<file path="config.mk">
export PLATFORM = asap7
export DESIGN_NAME = dmem_responder_flat
export DESIGN_NICKNAME = d
export VERILOG_FILES = /design/src/rtl/dmem_responder_if.sv /design/src/rtl/dmem_responder.sv /design/src/flat_wrapper.sv
export SDC_FILE = /design/constraint.sdc
export NUM_CORES = 1
export LEC_CHECK = 0
export BUFFER_PORTS_ARGS = -buffer_cell BUFx4_ASAP7_75t_R
export CAP_MARGIN = 20
export CORE_MARGIN = 2
export CORE_UTILIZATION = 56
export CORNER = TC
export CTS_CLUSTER_DIAMETER = 30
export DETAILED_ROUTE_END_ITERATION = 16
export PLACE_DENSITY = 0.75
export SYNTH_ARGS = -nofsm -noshare
export SYNTH_HDL_FRONTEND = slang
export SYNTH_SLANG_ARGS = --single-unit
</file>
<file path="constraint.sdc">
# times in ps, capacitances in fF
create_clock -name i_clk -period 350 [get_ports i_clk]
set_input_delay 35 -clock i_clk [delete_from_list [all_inputs] [get_ports i_clk]]
set_output_delay 35 -clock i_clk [all_outputs]
set_load 0.5 [all_outputs]
</file>
<file path="src/rtl/dmem_responder_if.sv">
// Load/store request and single-cycle response bus between the MEM stage
// (master) and the data-memory responder (slave).
interface dmem_responder_if #(
  parameter int DATA_WIDTH = 32,
  parameter int ADDR_WIDTH = 32
);
  logic                    i_req_valid;
  logic                    o_req_ready;
  logic                    i_req_we;
  logic [ADDR_WIDTH-1:0]   i_req_addr;
  logic [DATA_WIDTH-1:0]   i_req_wdata;
  logic [DATA_WIDTH/8-1:0] i_req_be;
  logic                    o_rsp_valid;
  logic [DATA_WIDTH-1:0]   o_rsp_rdata;
  logic                    o_rsp_err;
  logic                    o_busy;

  modport master (
    output i_req_valid, i_req_we, i_req_addr, i_req_wdata, i_req_be,
    input  o_req_ready, o_rsp_valid, o_rsp_rdata, o_rsp_err, o_busy
  );

  modport slave (
    input  i_req_valid, i_req_we, i_req_addr, i_req_wdata, i_req_be,
    output o_req_ready, o_rsp_valid, o_rsp_rdata, o_rsp_err, o_busy
  );
endinterface

</file>
<file path="src/rtl/dmem_responder.sv">
// Data-memory responder: one request at a time on a word array, answering with a
// one-cycle response strobe RSP_LATENCY cycles after the accept edge.
module dmem_responder #(
  parameter int DATA_WIDTH  = 32,
  parameter int ADDR_WIDTH  = 32,
  parameter int MEM_DEPTH   = 32,
  parameter int RSP_LATENCY = 2
) (
  input  logic            i_clk,
  input  logic            i_reset_n,
  dmem_responder_if.slave bus
);

  localparam int         IDX_W    = $clog2(MEM_DEPTH);
  localparam int         BE_W     = DATA_WIDTH / 8;
  localparam logic [3:0] CNT_LOAD = (RSP_LATENCY > 1) ? 4'(RSP_LATENCY - 2) : 4'd0;

  typedef enum logic [1:0] {
    ST_IDLE = 2'd0,
    ST_WAIT = 2'd1,
    ST_RESP = 2'd2
  } state_t;

  state_t                  state_r;
  logic [3:0]              cnt_r;
  logic [DATA_WIDTH-1:0]   hold_rdata_r;
  logic                    hold_err_r;
  logic                    req_ready_r;
  logic                    busy_r;
  logic                    rsp_valid_r;
  logic [DATA_WIDTH-1:0]   rsp_rdata_r;
  logic                    rsp_err_r;
  logic [DATA_WIDTH-1:0]   mem_r [MEM_DEPTH];

  logic [IDX_W-1:0]        idx_s;
  logic                    addr_err_s;
  logic                    accept_s;
  logic [DATA_WIDTH-1:0]   rd_data_s;

  // Address decode, handshake and the load word captured on the accept edge
  always_comb begin
    idx_s      = bus.i_req_addr[2 +: IDX_W];
    addr_err_s = (bus.i_req_addr >> (IDX_W + 2)) != {ADDR_WIDTH{1'b0}};
    accept_s   = i_reset_n & bus.i_req_valid & req_ready_r;
    if (addr_err_s || bus.i_req_we) begin
      rd_data_s = {DATA_WIDTH{1'b0}};
    end else begin
      rd_data_s = mem_r[idx_s];
    end
  end

  // Byte-lane store on the accept edge; the array is deliberately left out of reset
  always_ff @(posedge i_clk) begin
    if (accept_s && bus.i_req_we && !addr_err_s) begin
      for (int b = 0; b < BE_W; b++) begin
        if (bus.i_req_be[b]) begin
          mem_r[idx_s][8*b +: 8] <= bus.i_req_wdata[8*b +: 8];
        end
      end
    end
  end

  // Request/response sequencer with registered handshake and response outputs
  always_ff @(posedge i_clk) begin
    if (!i_reset_n) begin
      state_r      <= ST_IDLE;
      cnt_r        <= 4'd0;
      hold_rdata_r <= {DATA_WIDTH{1'b0}};
      hold_err_r   <= 1'b0;
      req_ready_r  <= 1'b1;
      busy_r       <= 1'b0;
      rsp_valid_r  <= 1'b0;
      rsp_rdata_r  <= {DATA_WIDTH{1'b0}};
      rsp_err_r    <= 1'b0;
    end else begin
      case (state_r)
        ST_IDLE: begin
          rsp_valid_r <= 1'b0;
          rsp_rdata_r <= {DATA_WIDTH{1'b0}};
          rsp_err_r   <= 1'b0;
          if (accept_s) begin
            req_ready_r  <= 1'b0;
            busy_r       <= 1'b1;
            hold_rdata_r <= rd_data_s;
            hold_err_r   <= addr_err_s;
            // Single-cycle latency skips WAIT and presents the response straight away
            if (RSP_LATENCY == 1) begin
              state_r     <= ST_RESP;
              rsp_valid_r <= 1'b1;
              rsp_rdata_r <= rd_data_s;
              rsp_err_r   <= addr_err_s;
            end else begin
              state_r <= ST_WAIT;
              cnt_r   <= CNT_LOAD;
            end
          end
        end
        ST_WAIT: begin
          if (cnt_r == 4'd0) begin
            state_r     <= ST_RESP;
            rsp_valid_r <= 1'b1;
            rsp_rdata_r <= hold_rdata_r;
            rsp_err_r   <= hold_err_r;
          end else begin
            cnt_r <= cnt_r - 4'd1;
          end
        end
        ST_RESP: begin
          state_r     <= ST_IDLE;
          req_ready_r <= 1'b1;
          busy_r      <= 1'b0;
          rsp_valid_r <= 1'b0;
          rsp_rdata_r <= {DATA_WIDTH{1'b0}};
          rsp_err_r   <= 1'b0;
        end
        default: begin
          state_r     <= ST_IDLE;
          cnt_r       <= 4'd0;
          req_ready_r <= 1'b1;
          busy_r      <= 1'b0;
          rsp_valid_r <= 1'b0;
          rsp_rdata_r <= {DATA_WIDTH{1'b0}};
          rsp_err_r   <= 1'b0;
        end
      endcase
    end
  end

  assign bus.o_req_ready = req_ready_r;
  assign bus.o_busy      = busy_r;
  assign bus.o_rsp_valid = rsp_valid_r;
  assign bus.o_rsp_rdata = rsp_rdata_r;
  assign bus.o_rsp_err   = rsp_err_r;

endmodule

</file>
<file path="src/flat_wrapper.sv">
// flat-port wrapper written by rule: the top's interface ports become plain ports
module dmem_responder_flat 
#(
  parameter int DATA_WIDTH  = 32,
  parameter int ADDR_WIDTH  = 32,
  parameter int MEM_DEPTH   = 32,
  parameter int RSP_LATENCY = 2
)
  (i_clk, i_reset_n, bus_i_req_valid, bus_i_req_we, bus_i_req_addr, bus_i_req_wdata, bus_i_req_be, bus_o_req_ready, bus_o_rsp_valid, bus_o_rsp_rdata, bus_o_rsp_err, bus_o_busy);
  dmem_responder_if #(.DATA_WIDTH(DATA_WIDTH), .ADDR_WIDTH(ADDR_WIDTH)) bus_i ();
  input  logic i_clk;
  input  logic i_reset_n;
  input wire logic [$bits(bus_i.i_req_valid)-1:0] bus_i_req_valid;
  input wire logic [$bits(bus_i.i_req_we)-1:0] bus_i_req_we;
  input wire logic [$bits(bus_i.i_req_addr)-1:0] bus_i_req_addr;
  input wire logic [$bits(bus_i.i_req_wdata)-1:0] bus_i_req_wdata;
  input wire logic [$bits(bus_i.i_req_be)-1:0] bus_i_req_be;
  output wire logic [$bits(bus_i.o_req_ready)-1:0] bus_o_req_ready;
  output wire logic [$bits(bus_i.o_rsp_valid)-1:0] bus_o_rsp_valid;
  output wire logic [$bits(bus_i.o_rsp_rdata)-1:0] bus_o_rsp_rdata;
  output wire logic [$bits(bus_i.o_rsp_err)-1:0] bus_o_rsp_err;
  output wire logic [$bits(bus_i.o_busy)-1:0] bus_o_busy;
  assign bus_i.i_req_valid = bus_i_req_valid;
  assign bus_i.i_req_we = bus_i_req_we;
  assign bus_i.i_req_addr = bus_i_req_addr;
  assign bus_i.i_req_wdata = bus_i_req_wdata;
  assign bus_i.i_req_be = bus_i_req_be;
  assign bus_o_req_ready = bus_i.o_req_ready;
  assign bus_o_rsp_valid = bus_i.o_rsp_valid;
  assign bus_o_rsp_rdata = bus_i.o_rsp_rdata;
  assign bus_o_rsp_err = bus_i.o_rsp_err;
  assign bus_o_busy = bus_i.o_busy;
  dmem_responder #(.DATA_WIDTH(DATA_WIDTH), .ADDR_WIDTH(ADDR_WIDTH), .MEM_DEPTH(MEM_DEPTH), .RSP_LATENCY(RSP_LATENCY)) u_core (.i_clk(i_clk), .i_reset_n(i_reset_n), .bus(bus_i));
endmodule
</file>
# Word-level counts from Yosys, hierarchy flattened
# Memories as Yosys holds them, arrays and structs flattened.
# Cells that the tools add are included.
# op_classes
eq_ne	5
n_reduce_logical	12
n_mux	23
bitwise	4
n_addsub	1
# op_table
op	n
2-to-1 mux 32 bit	1
nonzero test 32 bit	1
2-to-1 mux 1 bit	14
case mux 4 bit (3 select lines)	1
2-to-1 mux 4 bit	2
AND reduction 2 bit	4
logical NOT 4 bit	1
2-to-1 mux 2 bit	2
inequality test 2 x 1 -> 1 bit (second input constant)	2
case mux 1 bit (2 select lines)	2
case mux 2 bit (2 select lines)	1
subtractor 4 x 1 -> 4 bit (second input constant)	1
AND reduction 3 bit	1
AND 1 bit	2
equality test 2 x 1 -> 1 bit (second input constant)	1
equality test 2 bit (second input constant)	1
logical AND 1 bit	2
logical NOT 2 bit	1
inequality test 2 bit (second input constant)	1
NOT 1 bit	2
logical NOT 1 bit	1
logical OR 1 bit	1
# word_totals
ram_bits	1024
in_bits	72
word_cells	55
n_memories	1
output_inout_bits	36
reg_bits	75
# memory_table
name	depth	width	read_ports	rd_ports_with_merged_regs	write_ports	line	source
u_core.mem_r	32	32	1	0	1	dmem_responder.sv:33	logic [DATA_WIDTH-1:0] mem_r [MEM_DEPTH];

# Depth between registers and ports, before layout
# Gate-level depths: netlist of run 1.
# depth
ltp_word	6
depth_mapped	9
ltp_nobuf	6

# Worst setup path before layout of run 1
# OpenSTA, ideal clock, no wires.
# synth_timing
path_type	input port to flip-flop
startpoint	in bus_i_req_addr[16]
endpoint	mem u_core.mem_r[5][2]
path_stages	8
arrival_time_ps	293.7
setup_time_ps	21.3
t_required_ps	328.7
path_slack_ps	35.0
n_path_buf	2
path_cell_list	OR4x1 > OR4x1 > OR4x2 > BUFx12f > NOR2x2 > BUFx3 > NAND2x1 > OAI21x1
# synth_via
elab_chain_cells	5
# synth_rtl
element	line	source
from (decl)	flat_wrapper.sv:15	input wire logic [$bits(bus_i.i_req_addr)-1:0] bus_i_req_addr;
nonzero test 32 bit	dmem_responder.sv:43	addr_err_s = (bus.i_req_addr >> (IDX_W + 2)) != {ADDR_WIDTH{1'b0}};
logical NOT 1 bit	dmem_responder.sv:54	if (accept_s && bus.i_req_we && !addr_err_s) begin
logical AND 1 bit	dmem_responder.sv:54	
2-to-1 mux 1 bit	dmem_responder.sv:54	
2-to-1 mux 1 bit (implied by the code)	dmem_responder.sv:57	mem_r[idx_s][8*b +: 8] <= bus.i_req_wdata[8*b +: 8];
to (decl)	dmem_responder.sv:33	
# Every way passes these cells.

# Final worst setup path of run 1
# layout_timing
startpoint	reg u_core.req_ready_r (netlist: u_core.bus.o_req_ready)
endpoint	mem u_core.mem_r[28][6]
# layout_via
elab_chain_cells	5
# layout_rtl
element	line	source
from (decl)	dmem_responder.sv:28	logic req_ready_r;
from (signal assigned)	dmem_responder.sv:70	req_ready_r <= 1'b1;
from (signal assigned)	dmem_responder.sv:82	req_ready_r <= 1'b0;
from (signal assigned)	dmem_responder.sv:110	req_ready_r <= 1'b1;
AND 1 bit	dmem_responder.sv:44	accept_s = i_reset_n & bus.i_req_valid & req_ready_r;
logical AND 1 bit (2 in a row)	dmem_responder.sv:54	
2-to-1 mux 1 bit	dmem_responder.sv:54	
2-to-1 mux 1 bit (implied by the code)	dmem_responder.sv:57	
# Every way passes these cells.

==> qor.csv, run 1 <==
stage,metric,value,unit
placement,hpwl,10900,microns
synth,syn_nets,5771,
finish,syn2layout_area_growth,6.23,%
synth,netlist_instances,5699,
route,drt_iter0_drc,1299,
setup_path,setup.worst_path.end,u_core.mem_r[28][6],
route,ant_nets,0,
synth,synth_sequential_area_ratio,43.7,%
global_route,grt_pass1_wl,24100,microns
pwr,p_per_area,8760,nW/um^2
setup_path,end_kind,flip-flop,
finish,nets,5907,
sta,finalCriticalPeriod,345,ps
outcome,status,"finished, final reports clean",
synth,ys_seq_elements,1099,
sta,fin_crit_sh,98.4,%
cts,clkTransAtPathRegs,19,ps
floorplan,die_w,40.2,microns
synth,yosys-top-cells-area,"DFFHQNx1 44%, NOR2x1 11%, AO21x1 9.6%",
setup_path,cp.arrival,445,ps
cts,cts_buffers,57,
synth,synth_top_cell_by_area,DFFHQNx1,
route,drc_errors,0,
global_route,use_m4,2.38,%
setup_path,reg2reg_from,u_core.bus.o_req_ready,
placement,pre_cts_ws,-25.7,ps
cts,clockBufferDepth,3,
sta,setup_violations,0,
synth,yosysWarnings,1,
setup_path,required,450,ps
setup_path,cp-startpoint,u_core.bus.o_req_ready,
setup_path,cp-start-kind,flip-flop,
setup_path,cpPeakStageDelay,64,ps
synth,synth_top_area_share,43.7,%
finish,final_cell_mix,"1099 x DFFHQNx1, 940 x NOR2x1, 809 x AO21x1",
floorplan,start_util,56.6,%
sta,max_freq,2900,MHz
synth,syn-mean-instance-area,0.129,sq um
setup_path,crit_fanout,16,
finish,final_cell_count_no_fill,6214,
cts,clkLatencyLatePin,113,ps
cts,tritoncts,done,
finish,layout-drive-gt1-share,24.6,%
route,num_vias,48700,
global_route,grt_max_degree,63,
floorplan,dieArea,1620,sq um
setup_path,r2r-end,u_core.mem_r[28][6],
route,vias_per_cell,7.84,
sta,finalWorstSetupSlack,5.43,ps
setup_path,rr_worst_depth,6,
placement,gp_congestion,0.586,
setup_path,crit_type,reg -> reg,
global_route,gr-usage-m2,28.2,%
route,dr.pass1.iters,4,
placement,io_buffers,105,
floorplan,die-height,40.2,microns
setup_path,worstPathCellList,"OR4x1, OR4x2, BUFx6f, NOR2x2, NOR2x1, AO21x2",
sta,worstMarginPinSlew,156,ps
route,wl_per_cell,2.60,microns
cts,post-cts-setup-buffers,0,
global_route,grt_util_all_layers,11.7,%
sta,tns,0,ps
worst_hold_path,min_from,bus_i_req_wdata[15],
finish,final_util,60.1,%
finish,fillers,6559,
pwr,ir_drop,0.00552,V
worst_hold_path,hp-class,in -> reg,
sta,max-slew-margin-rel,51.2,%
synth,netlist_area,734,sq um
placement,place_inst,6019,
sta,skew,13.2,ps
global_route,busiest_layer,M2,
global_route,grt_pass1_vias,42400,
cts,cts-htree-levels,2,
global_route,globalRoute.totalOverflow,0,
setup_path,cp_slowest_cell,OR4x1,
floorplan,rows,133,
synth,ys_types,29,
sta,rsz0062_at_grt,false,
setup_path,r2r_setup_slack,5,ps
finish,antenna_cells,0,
floorplan,ios,108,
floorplan,core,1300,sq um
cts,clock_sinks,1099,
sta,hold_viol_final,0,
finish,layout_commonest_cell,DFFHQNx1,
global_route,grt_use_m3,24.3,%
cts,post_cts_resize_count,0,
sta,slew_viol_final,0,
route,drt_wl_total,16200,microns
pwr,p_leak,0.807,uW
run,drv_cap,0,
cts,clockRootBuffer,BUFx8,
[worst min-delay path by stage]
| stage | end | slack (ps) | depth (start not counted) |
|---|---|---|---|
| floorplan | u_core.mem_r[26][31] | 42 | 2 |
| global placement | u_core.mem_r[3][0] | 53 | 1 |
| detailed placement | u_core.mem_r[27][2] | 53 | 1 |
| CTS | u_core.cnt_r[3] | 3 | 3 |
| global route | u_core.mem_r[1][15] | 2 | 5 |
| finish | u_core.mem_r[1][15] | 9 | 5 |
[power breakdown]
group	internal, uW	switching [uW]	total [uW]
logic	151	242	394
registers	3700	1.10	3700
clock network	1410	1330	2740
total	5260	1570	6830
[synthesized netlist by cell type]
library cell and instances:
OR3x1 13, BUFx12f 42, BUFx6f 33, AO21x1 809, BUFx2 289, AND4x1 14, NOR2x2 80, OA211x2 547
NOR2x1 940, OAI21x1 92, AND5x1 4, INVx2 1, OR2x2 9, OR4x2 10, AO32x1 36, NOR3x1 2
AND2x2 14, OR2x4 1, BUFx4f 11, AND2x4 40, AND3x1 21, AO21x2 127, BUFx3 54, NAND2x1 642
DFFHQNx1 1099, OA21x2 3, INVx1 598, OR4x1 167, OR5x2 1
[layout make-up]
class                      count  area [sq um]  area share [%]
sequential                  1099           320            41.1
inverter                     599          26.2            3.37
clock inverter                21          2.43           0.312
multi-input combinational   3572           344            44.2
timing repair buffer         506          53.6            6.87
clock buffer                  84          22.9            2.93
tap                          333          9.71            1.25
[state kept, by name, summed over array words and instances, names as in the netlist]
signal and flops:
u_core.bus.o_req_ready 1, u_core.hold_rdata_r 32, u_core.mem_r 1024, u_core.cnt_r 4
u_core.state_r 2, u_core.bus.o_rsp_err 1, u_core.hold_err_r 1, u_core.bus.o_busy 1
u_core.bus.o_rsp_valid 1, u_core.bus.o_rsp_rdata 32
[stage by stage]
step / total power (uW) / instance area (sq um) / hold slack (ps)
6_report: 6830 / 780 / 8.84
5_1_grt: 6950 / 780 / 1.55
4_1_cts: 6840 / 780 / 2.80
3_5_place_dp: 4210 / 748 / 53.5
3_3_place_gp: 4210 / 748 / 53.0
2_1_floorplan: 4110 / 734 / 42.0
[metal layers]
layer | wire (microns) | vias up
M7 | 0 | -
M3 | 7920 | 2725
M4 | 1870 | 244
M5 | 318 | 4
M2 | 6060 | 26700
M6 | 3 | 0
M1 | - | 19100
[logic make-up after synthesis]
logic type / Yosys count / share of synthesized area [%]
DFF: 1099 / 43.7
buffers and inverters: 1028 / 9.42
AOI/OAI and AO/OA: 1614 / 22.2
and+or+nand+nor: 1958 / 24.7
[worst max-delay path, delay by kind of cell, from the launching register on]
family,cells,cell delay [ps]
buffers and inverters,1,29
DFF,1,63
and+or+nand+nor,4,189
AOI/OAI and AO/OA,1,27
[timing repair]
action / CTS / global route
endpoints found under the hold margin: 1056 / 0
endpoints found under the setup margin: 0 / 0
hold buffers: 90 / 0
Note: power is estimated with default switching activity, not from simulation.
==> run 2, diff against run 1 <==
--- a/config.mk
+++ b/config.mk
@@ -5,6 +5,7 @@
 export SDC_FILE = /design/constraint.sdc
 export NUM_CORES = 1
 export LEC_CHECK = 0
+export ABC_AREA = 1
 export BUFFER_PORTS_ARGS = -buffer_cell BUFx4_ASAP7_75t_R
 export CAP_MARGIN = 20
 export CORE_MARGIN = 2
==> run 2 against run 1 <==
Effect of this change:
- the flow now finishes with violations (setup timing)
- power up 4.3%
- first-iteration DRC count fell by 38%
- via count grew 28%
- clock-buffer cell count rose by 10
- clock power is 5% higher
- highest routed layer unchanged
==> qor.csv, run 2 <==
stage,metric,value,unit,change
floorplan,start_util,56.5,%,-0.12 points
setup_path,cp-start-kind,flip-flop,,
route,vias_per_cell,8.09,,+3.1%
synth,ys_types,30,,+3.4%
global_route,grt_pass1_vias,54700,,+29%
sta,max_freq,2850,MHz,-1.9%
global_route,grt_pass1_wl,32600,microns,+35%
synth,synth_top_cell_by_area,DFFHQNx1,,
sta,slew_viol_final,0,,unchanged
sta,hold_viol_final,0,,unchanged
finish,syn2layout_area_growth,6.11,%,
global_route,globalRoute.totalOverflow,0,,unchanged
setup_path,cp_slowest_cell,DFFHQNx1,,
setup_path,worstPathCellList,"INVx4, AND3x1, BUFx4, AND3x1, AND2x2, BUFx6f, OAI21x1, AOI21x1",,
route,drc_errors,0,,unchanged
synth,synth_top_area_share,34.9,%,-8.8 points
finish,final_cell_count_no_fill,7704,,+24%
synth,syn-mean-instance-area,0.127,sq um,-1.4%
sta,worstMarginPinSlew,260,ps,+104 ps
synth,ys_seq_elements,1099,,unchanged
placement,hpwl,15500,microns,+42%
setup_path,cp_common_cell,AND3x1,,
route,wl_m2,7940,microns,+31%
floorplan,ios,108,,unchanged
route,drt_iter0_drc,807,,-38%
synth,async_flop_share,0,%,unchanged
setup_path,crit_fanout,35,,+19
finish,final_cell_mix,"2592 x OAI21x1, 1172 x NOR2x1, 1099 x DFFHQNx1",,
synth,yosys-top-cells-area,"DFFHQNx1 35%, OAI21x1 33%, NOR2x1 11%",,
worst_hold_path,min_from,bus_i_req_wdata[30],,
sta,finalWorstSetupSlack,-1.24,ps,-6.67 ps
worst_hold_path,hold_depth,4,,-1
setup_path,r2r-end,u_core.hold_rdata_r[5],,
setup_path,crit_type,reg -> reg,,
synth,netlist_instances,7233,,+27%
cts,cts-htree-levels,2,,unchanged
route,num_vias,62300,,+28%
floorplan,core,1630,sq um,+25%
global_route,grt_util_all_layers,13.1,%,+1.4 points
synth,yosysWarnings,1,,unchanged
route,drt_wl_total,22100,microns,+37%
floorplan,rows,149,,+12%
cts,clock_sinks,1099,,unchanged
synth,ys.flop_type,DFFHQNx1,,
floorplan,dieArea,1980,sq um,+23%
setup_path,crit_buf_inv,3,,+2
finish,antenna_cells,0,,unchanged
outcome,violations,setup timing,,
floorplan,die-height,44.5,microns,+11%
setup_path,end_kind,flip-flop,,
finish,final_util,59.9,%,-0.19 points
synth,synthTopCellsByCount,"2592 x OAI21x1, 1172 x NOR2x1, 1107 x INVx1",,
sta,max-slew-margin-rel,18.8,%,-32 points
sta,whs,8.35,ps,-0.489 ps
worst_hold_path,holdPathEnd,u_core.mem_r[20][30],,
finish,layout_commonest_cell,OAI21x1,,
finish,regMostFlops,u_core.mem_r,,
cts,cts_buffers,60,,+5.3%
placement,io_buffers,105,,unchanged
synth,synth_sequential_area_ratio,34.9,%,-8.8 points
run,drv_cap,0,,unchanged
synth,yosysMostFrequentCell,OAI21x1,,
setup_path,cpPeakStageDelay,64,ps,about the same
cts,clkLatencyLatePin,118,ps,+5 ps
worst_hold_path,hp-class,in -> reg,,
setup_path,rr_worst_depth,8,,+2
synth,syn_nets,7305,,+27%
cts,clockRootBuffer,BUFx8,,
placement,place_inst,7511,,+25%
sta,setup_violations,1,,+1
sta,fin_crit_sh,100,%,+1.9 points
cts,tritoncts,done,,
outcome,status,finished with violations,,
setup_path,required,447,ps,-3 ps
setup_path,cp_top_family,simple AND/OR/NAND/NOR gates,,
finish,fillers,8379,,+28%
setup_path,r2r_setup_slack,-1,ps,-7 ps
floorplan,die_w,44.5,microns,+11%
placement,gp_congestion,0.590,,+0.67%
pwr,p_per_area,7310,nW/um^2,-17%
pwr,total_power,7130,uW,+4.3%
finish,largest_reg_flops,1024,,unchanged
route,dr.pass1.iters,4,,unchanged
sta,tns,-1.24,ps,-1.24 ps
sta,finalCriticalPeriod,351,ps,+6.67 ps
route,wl_m3,10800,microns,+36%
setup_path,reg2reg_from,u_core.bus.o_req_ready,,
global_route,grt_max_degree,84,,+33%
finish,layout-drive-gt1-share,12.4,%,-12 points
cts,clockBufferDepth,3,,unchanged
finish,nets,7354,,+24%
synth,netlist_area,919,sq um,+25%
sta,skew,14.6,ps,+1.43 ps
route,ant_nets,0,,unchanged
pwr,p_leak,0.957,uW,+19%
cts,clkTransAtPathRegs,18,ps,about the same
pwr,ir_drop,0.00525,V,-4.9%
setup_path,cp.arrival,449,ps,+4 ps
sta,rsz0062_at_grt,true,,
route,wl_per_cell,2.86,microns,+10%
route,wl_m4,2770,microns,+49%
## run 2: changes by cell type after synthesis, moves of 124 or more
cell,delta
OAI21x1,+2500
AO21x1,-741
NAND2x1,-568
OA211x2,-545
INVx1,+509
AOI21x1,+323
NOR2x1,+232
BUFx2,+180
OR4x1,-167
AO21x2,-127
NAND3x2,+124
## run 2: report_power, final
group	internal, uW	total (uW)	switching, uW
Combinational	109	530	421
Clock	1500	2880	1380
Sequential	3720	3720	2.24
Total	5320	7130	1800
## run 2: area by class of cell
class / count / area (sq um) / share of cell area [%]
clock buffer: 94 / 24.6 / 2.52
inverter: 1145 / 51.6 / 5.29
tap: 373 / 10.9 / 1.12
multi-input combinational: 4429 / 501 / 51.4
timing repair buffer: 547 / 63.6 / 6.52
sequential: 1099 / 320 / 32.9
clock inverter: 17 / 2.51 / 0.257
## run 2: worst max path at each step
stage	start	to	slack, ps	cells after the start
floorplan	u_core.bus.o_req_ready	u_core.mem_r[5][31]	57	10
global placement	bus_i_req_addr[2]	u_core.mem_r[17][10]	-8	9
detailed placement	bus_i_req_addr[2]	u_core.mem_r[17][10]	-12	9
CTS	u_core.bus.o_req_ready	u_core.mem_r[23][7]	0.4	9
global route	u_core.bus.o_req_ready	u_core.mem_r[4][0]	-6	8
finish	u_core.bus.o_req_ready	u_core.hold_rdata_r[5]	-1	8
## run 2: metal layers
| metal | part of all wire [%] | global-route usage (%) | vias up |
|---|---|---|---|
| M1 | - | - | 23200 |
| M2 | 36 | 31.3 | 35100 |
| M3 | 49 | 26.8 | 3747 |
| M4 | 13 | 3.10 | 305 |
| M5 | 2.5 | 2.28 | 7 |
| M6 | 0.018 | 0 | 0 |
| M7 | 0 | 0 | - |
## run 2: through the flow
| step | setup WS (ps) | instance area, sq um |
|---|---|---|
| after CTS | 0.390 | 972 |
| after detailed placement | -11.8 | 940 |
| final | -1.24 | 975 |
| after global routing | -6.28 | 975 |
| after floorplan | 56.8 | 919 |
| after global placement | -7.52 | 940 |
## run 2: logic make-up after synthesis
| logic type | count (synthesis) | share of synthesized area [%] |
|---|---|---|
| buffers and inverters | 1705 | 10.6 |
| AO/OA/AOI/OAI | 2992 | 37.8 |
| flip-flops | 1099 | 34.9 |
| AND/OR/NAND/NOR | 1437 | 16.8 |
## run 2: what timing repair did
action | 4_1_cts | 5_1_grt
setup buffers | 0 | 16
resized for setup | 0 | 14
hold buffers | 64 | 0
endpoints found under the setup margin | 0 | 250
hold endpoints to repair | 464 | 0
## run 2: worst min-delay path, delay by kind of cell
family                 cells  cell delay, ps
buffers and inverters      3              84
AOI/OAI and AO/OA          1              17
==> run 3, diff against run 2 <==
--- a/config.mk
+++ b/config.mk
@@ -14,6 +14,7 @@
 export CTS_CLUSTER_DIAMETER = 30
 export DETAILED_ROUTE_END_ITERATION = 16
 export PLACE_DENSITY = 0.75
+export RECOVER_POWER = 25
 export SYNTH_ARGS = -nofsm -noshare
 export SYNTH_HDL_FRONTEND = slang
 export SYNTH_SLANG_ARGS = --single-unit
==> run 3 against run 2 <==
Effect of this change:
- the flow still finishes with violations (setup timing)
- final area about the same
- sequential cell count unchanged
- clock-buffer cell count unchanged
- clock power about the same
- wire length about the same
- cell count unchanged
- global-route usage unchanged
- worst setup slack better by 0.24 ps
- sequential power about the same
- critical path type unchanged
- largest cell class unchanged
==> qor.csv, run 3 (same netlist as run 2, synthesis figures left out) <==
stage,metric,value,unit,change
setup_path,crit_type,reg -> reg,,
setup_path,worst-path-stages,8,,unchanged
cts,clkTransAtPathRegs,18,ps,about the same
outcome,violations,setup timing,,
setup_path,cp.arrival,448,ps,about the same
setup_path,r2r-end,u_core.hold_rdata_r[5],,
finish,regMostFlops,u_core.mem_r,,
global_route,use_m4,3.10,%,unchanged
floorplan,rows,149,,unchanged
cts,clockBufferDepth,3,,unchanged
finish,largest_reg_flops,1024,,unchanged
run,drv_cap,0,,unchanged
sta,hold_viol_final,0,,unchanged
finish,antenna_cells,0,,unchanged
cts,clock_sinks,1099,,unchanged
global_route,grt_max_degree,84,,unchanged
global_route,globalRoute.totalOverflow,0,,unchanged
sta,fin_crit_sh,100,%,about the same
global_route,gr-usage-m2,31.3,%,unchanged
cts,tritoncts,done,,
pwr,p_leak,0.957,uW,about the same
setup_path,cpPeakStageDelay,64,ps,about the same
route,num_vias,62100,,-0.26%
setup_path,cp_slowest_cell,DFFHQNx1,,
floorplan,start_util,56.5,%,unchanged
finish,layout-drive-gt1-share,12.4,%,-0.014 points
pwr,seq_power_share,52.2,%,about the same
placement,io_buffers,105,,unchanged
floorplan,ios,108,,unchanged
route,drc_errors,0,,unchanged
setup_path,cp-start-kind,flip-flop,,
sta,whs,8.92,ps,+0.568 ps
pwr,ir_drop,0.00527,V,+0.41%
pwr,total_power,7130,uW,about the same
global_route,grt_pass1_wl,32600,microns,unchanged
cts,cts_buffers,60,,unchanged
finish,layout_commonest_cell,OAI21x1,,
sta,finalCriticalPeriod,351,ps,-0.244 ps
setup_path,end_kind,flip-flop,,
setup_path,required,447,ps,about the same
sta,rsz0062_at_grt,true,,
cts,clockRootBuffer,BUFx8,,
setup_path,worstPathCellList,"INVx4, AND3x1, BUFx4, AND3x1, AND2x2, BUFx6f, OAI21x1, AOI21x1",,
global_route,grt_util_all_layers,13.1,%,unchanged
setup_path,crit_fanout,35,,unchanged
pwr,clockPowerShare,40.4,%,about the same
placement,gp_congestion,0.590,,unchanged
finish,syn2layout_area_growth,6.09,%,about the same
route,drt_wl_total,22100,microns,about the same
route,ant_nets,0,,unchanged
route,vias_per_cell,8.06,,-0.26%
floorplan,die_w,44.5,microns,unchanged
global_route,busiest_layer,M2,,
cts,clkLatencyLatePin,118,ps,about the same
sta,max_freq,2850,MHz,about the same
setup_path,cp_top_family,simple AND/OR/NAND/NOR gates,,
worst_hold_path,hp-class,in -> reg,,
sta,max-slew-margin-rel,18.7,%,-0.14 points
floorplan,die-height,44.5,microns,unchanged
pwr,p_per_area,7310,nW/um^2,about the same
sta,setup_violations,1,,unchanged
placement,hpwl,15500,microns,unchanged
floorplan,core,1630,sq um,unchanged
global_route,grt_use_m3,26.8,%,unchanged
setup_path,setup.worst_path.end,u_core.hold_rdata_r[5],,
setup_path,cp-startpoint,u_core.bus.o_req_ready,,
worst_hold_path,min_from,bus_i_req_wdata[30],,
cts,cts-htree-levels,2,,unchanged
pwr,power_switching,1810,uW,about the same
outcome,status,finished with violations,,
pwr,switching_share,25.3,%,about the same
sta,skew,14.6,ps,-0.0205 ps
setup_path,rr_worst_depth,8,,unchanged
setup_path,reg2reg_from,u_core.bus.o_req_ready,,
setup_path,crit_buf_inv,3,,unchanged
route,dr.pass1.iters,4,,unchanged
route,wl_per_cell,2.87,microns,about the same
pwr,power_frac_comb,7.4,%,about the same
finish,fillers,8383,,+0.048%
sta,finalWorstSetupSlack,-0.993,ps,+0.244 ps
setup_path,r2r_setup_slack,-1,ps,about the same
global_route,grt_pass1_vias,54700,,unchanged
setup_path,cp_common_cell,AND3x1,,
sta,slew_viol_final,0,,unchanged
finish,final_cell_mix,"2592 x OAI21x1, 1172 x NOR2x1, 1099 x DFFHQNx1",,
route,drt_iter0_drc,770,,-4.6%
pwr,p_int,5320,uW,about the same
finish,nets,7354,,unchanged
floorplan,dieArea,1980,sq um,unchanged
sta,worstMarginPinSlew,260,ps,+0.437 ps
## run 3: power groups by stage
stage	clock, uW	sequential, uW	combinational [uW]
5_1_grt	2980	3710	543
4_1_cts	2880	3730	528
2_1_floorplan	0	3860	395
3_3_place_gp	0	3860	515
6_report	2880	3720	529
3_5_place_dp	0	3860	516
## run 3: per-layer routing
| metal | part of all wire [%] | up-vias | routed length, microns |
|---|---|---|---|
| M5 | 2.5 | 2 | 544 |
| M3 | 49 | 3593 | 10800 |
| M4 | 12 | 264 | 2750 |
| M7 | 0 | - | 0 |
| M6 | 0.0091 | 0 | 2 |
| M1 | - | 23200 | - |
| M2 | 36 | 35100 | 7950 |
## run 3: how the worst min path moves through the flow
stage	end	slack, ps	cells past startpoint
after floorplan	u_core.state_r[0]	38	1
after global placement	u_core.bus.o_rsp_rdata[15]	53	1
after CTS	u_core.mem_r[18][6]	0.2	5
after detailed placement	u_core.bus.o_rsp_rdata[15]	53	1
after global routing	u_core.mem_r[21][30]	2	4
final	u_core.mem_r[20][30]	9	4
## run 3: worst reg2reg max path, stage delays in order (launching register included)
cell and delay [ps]:
DFFHQNx1 64, INVx4 12, AND3x1 30, BUFx4 51
AND3x1 38, AND2x2 32, BUFx6f 36, OAI21x1 48
AOI21x1 20
## run 3: stage by stage
step           utilization [%]  setup TNS [ps]  std cells  area, sq um  worst slack [ps]
5_1_grt                   59.9           -69.8       7704          975             -6.28
2_1_floorplan                -               0       7233          919              56.8
3_5_place_dp              57.8            -102       7511          940             -11.8
6_report                  59.9          -0.993       7704          975            -0.993
4_1_cts                   59.7               0       7686          972             0.390
3_3_place_gp              57.8           -47.0       7511          940             -7.52
## run 3: timing repair
item,CTS,global route
endpoints found under the hold margin,464,0
setup endpoints to repair,0,250
setup buffers,0,16
hold buffers,64,0
gates resized for setup,0,14
## run 3: layout make-up
cell class                 count  area [sq um]  share of cell area (%)
timing repair buffer         547          63.5                    6.52
clock inverter                17          2.51                   0.257
sequential                  1099           320                    32.9
clock buffer                  94          24.6                    2.53
inverter                    1145          51.6                    5.29
multi-input combinational   4429           501                    51.4
tap                          373          10.9                    1.12
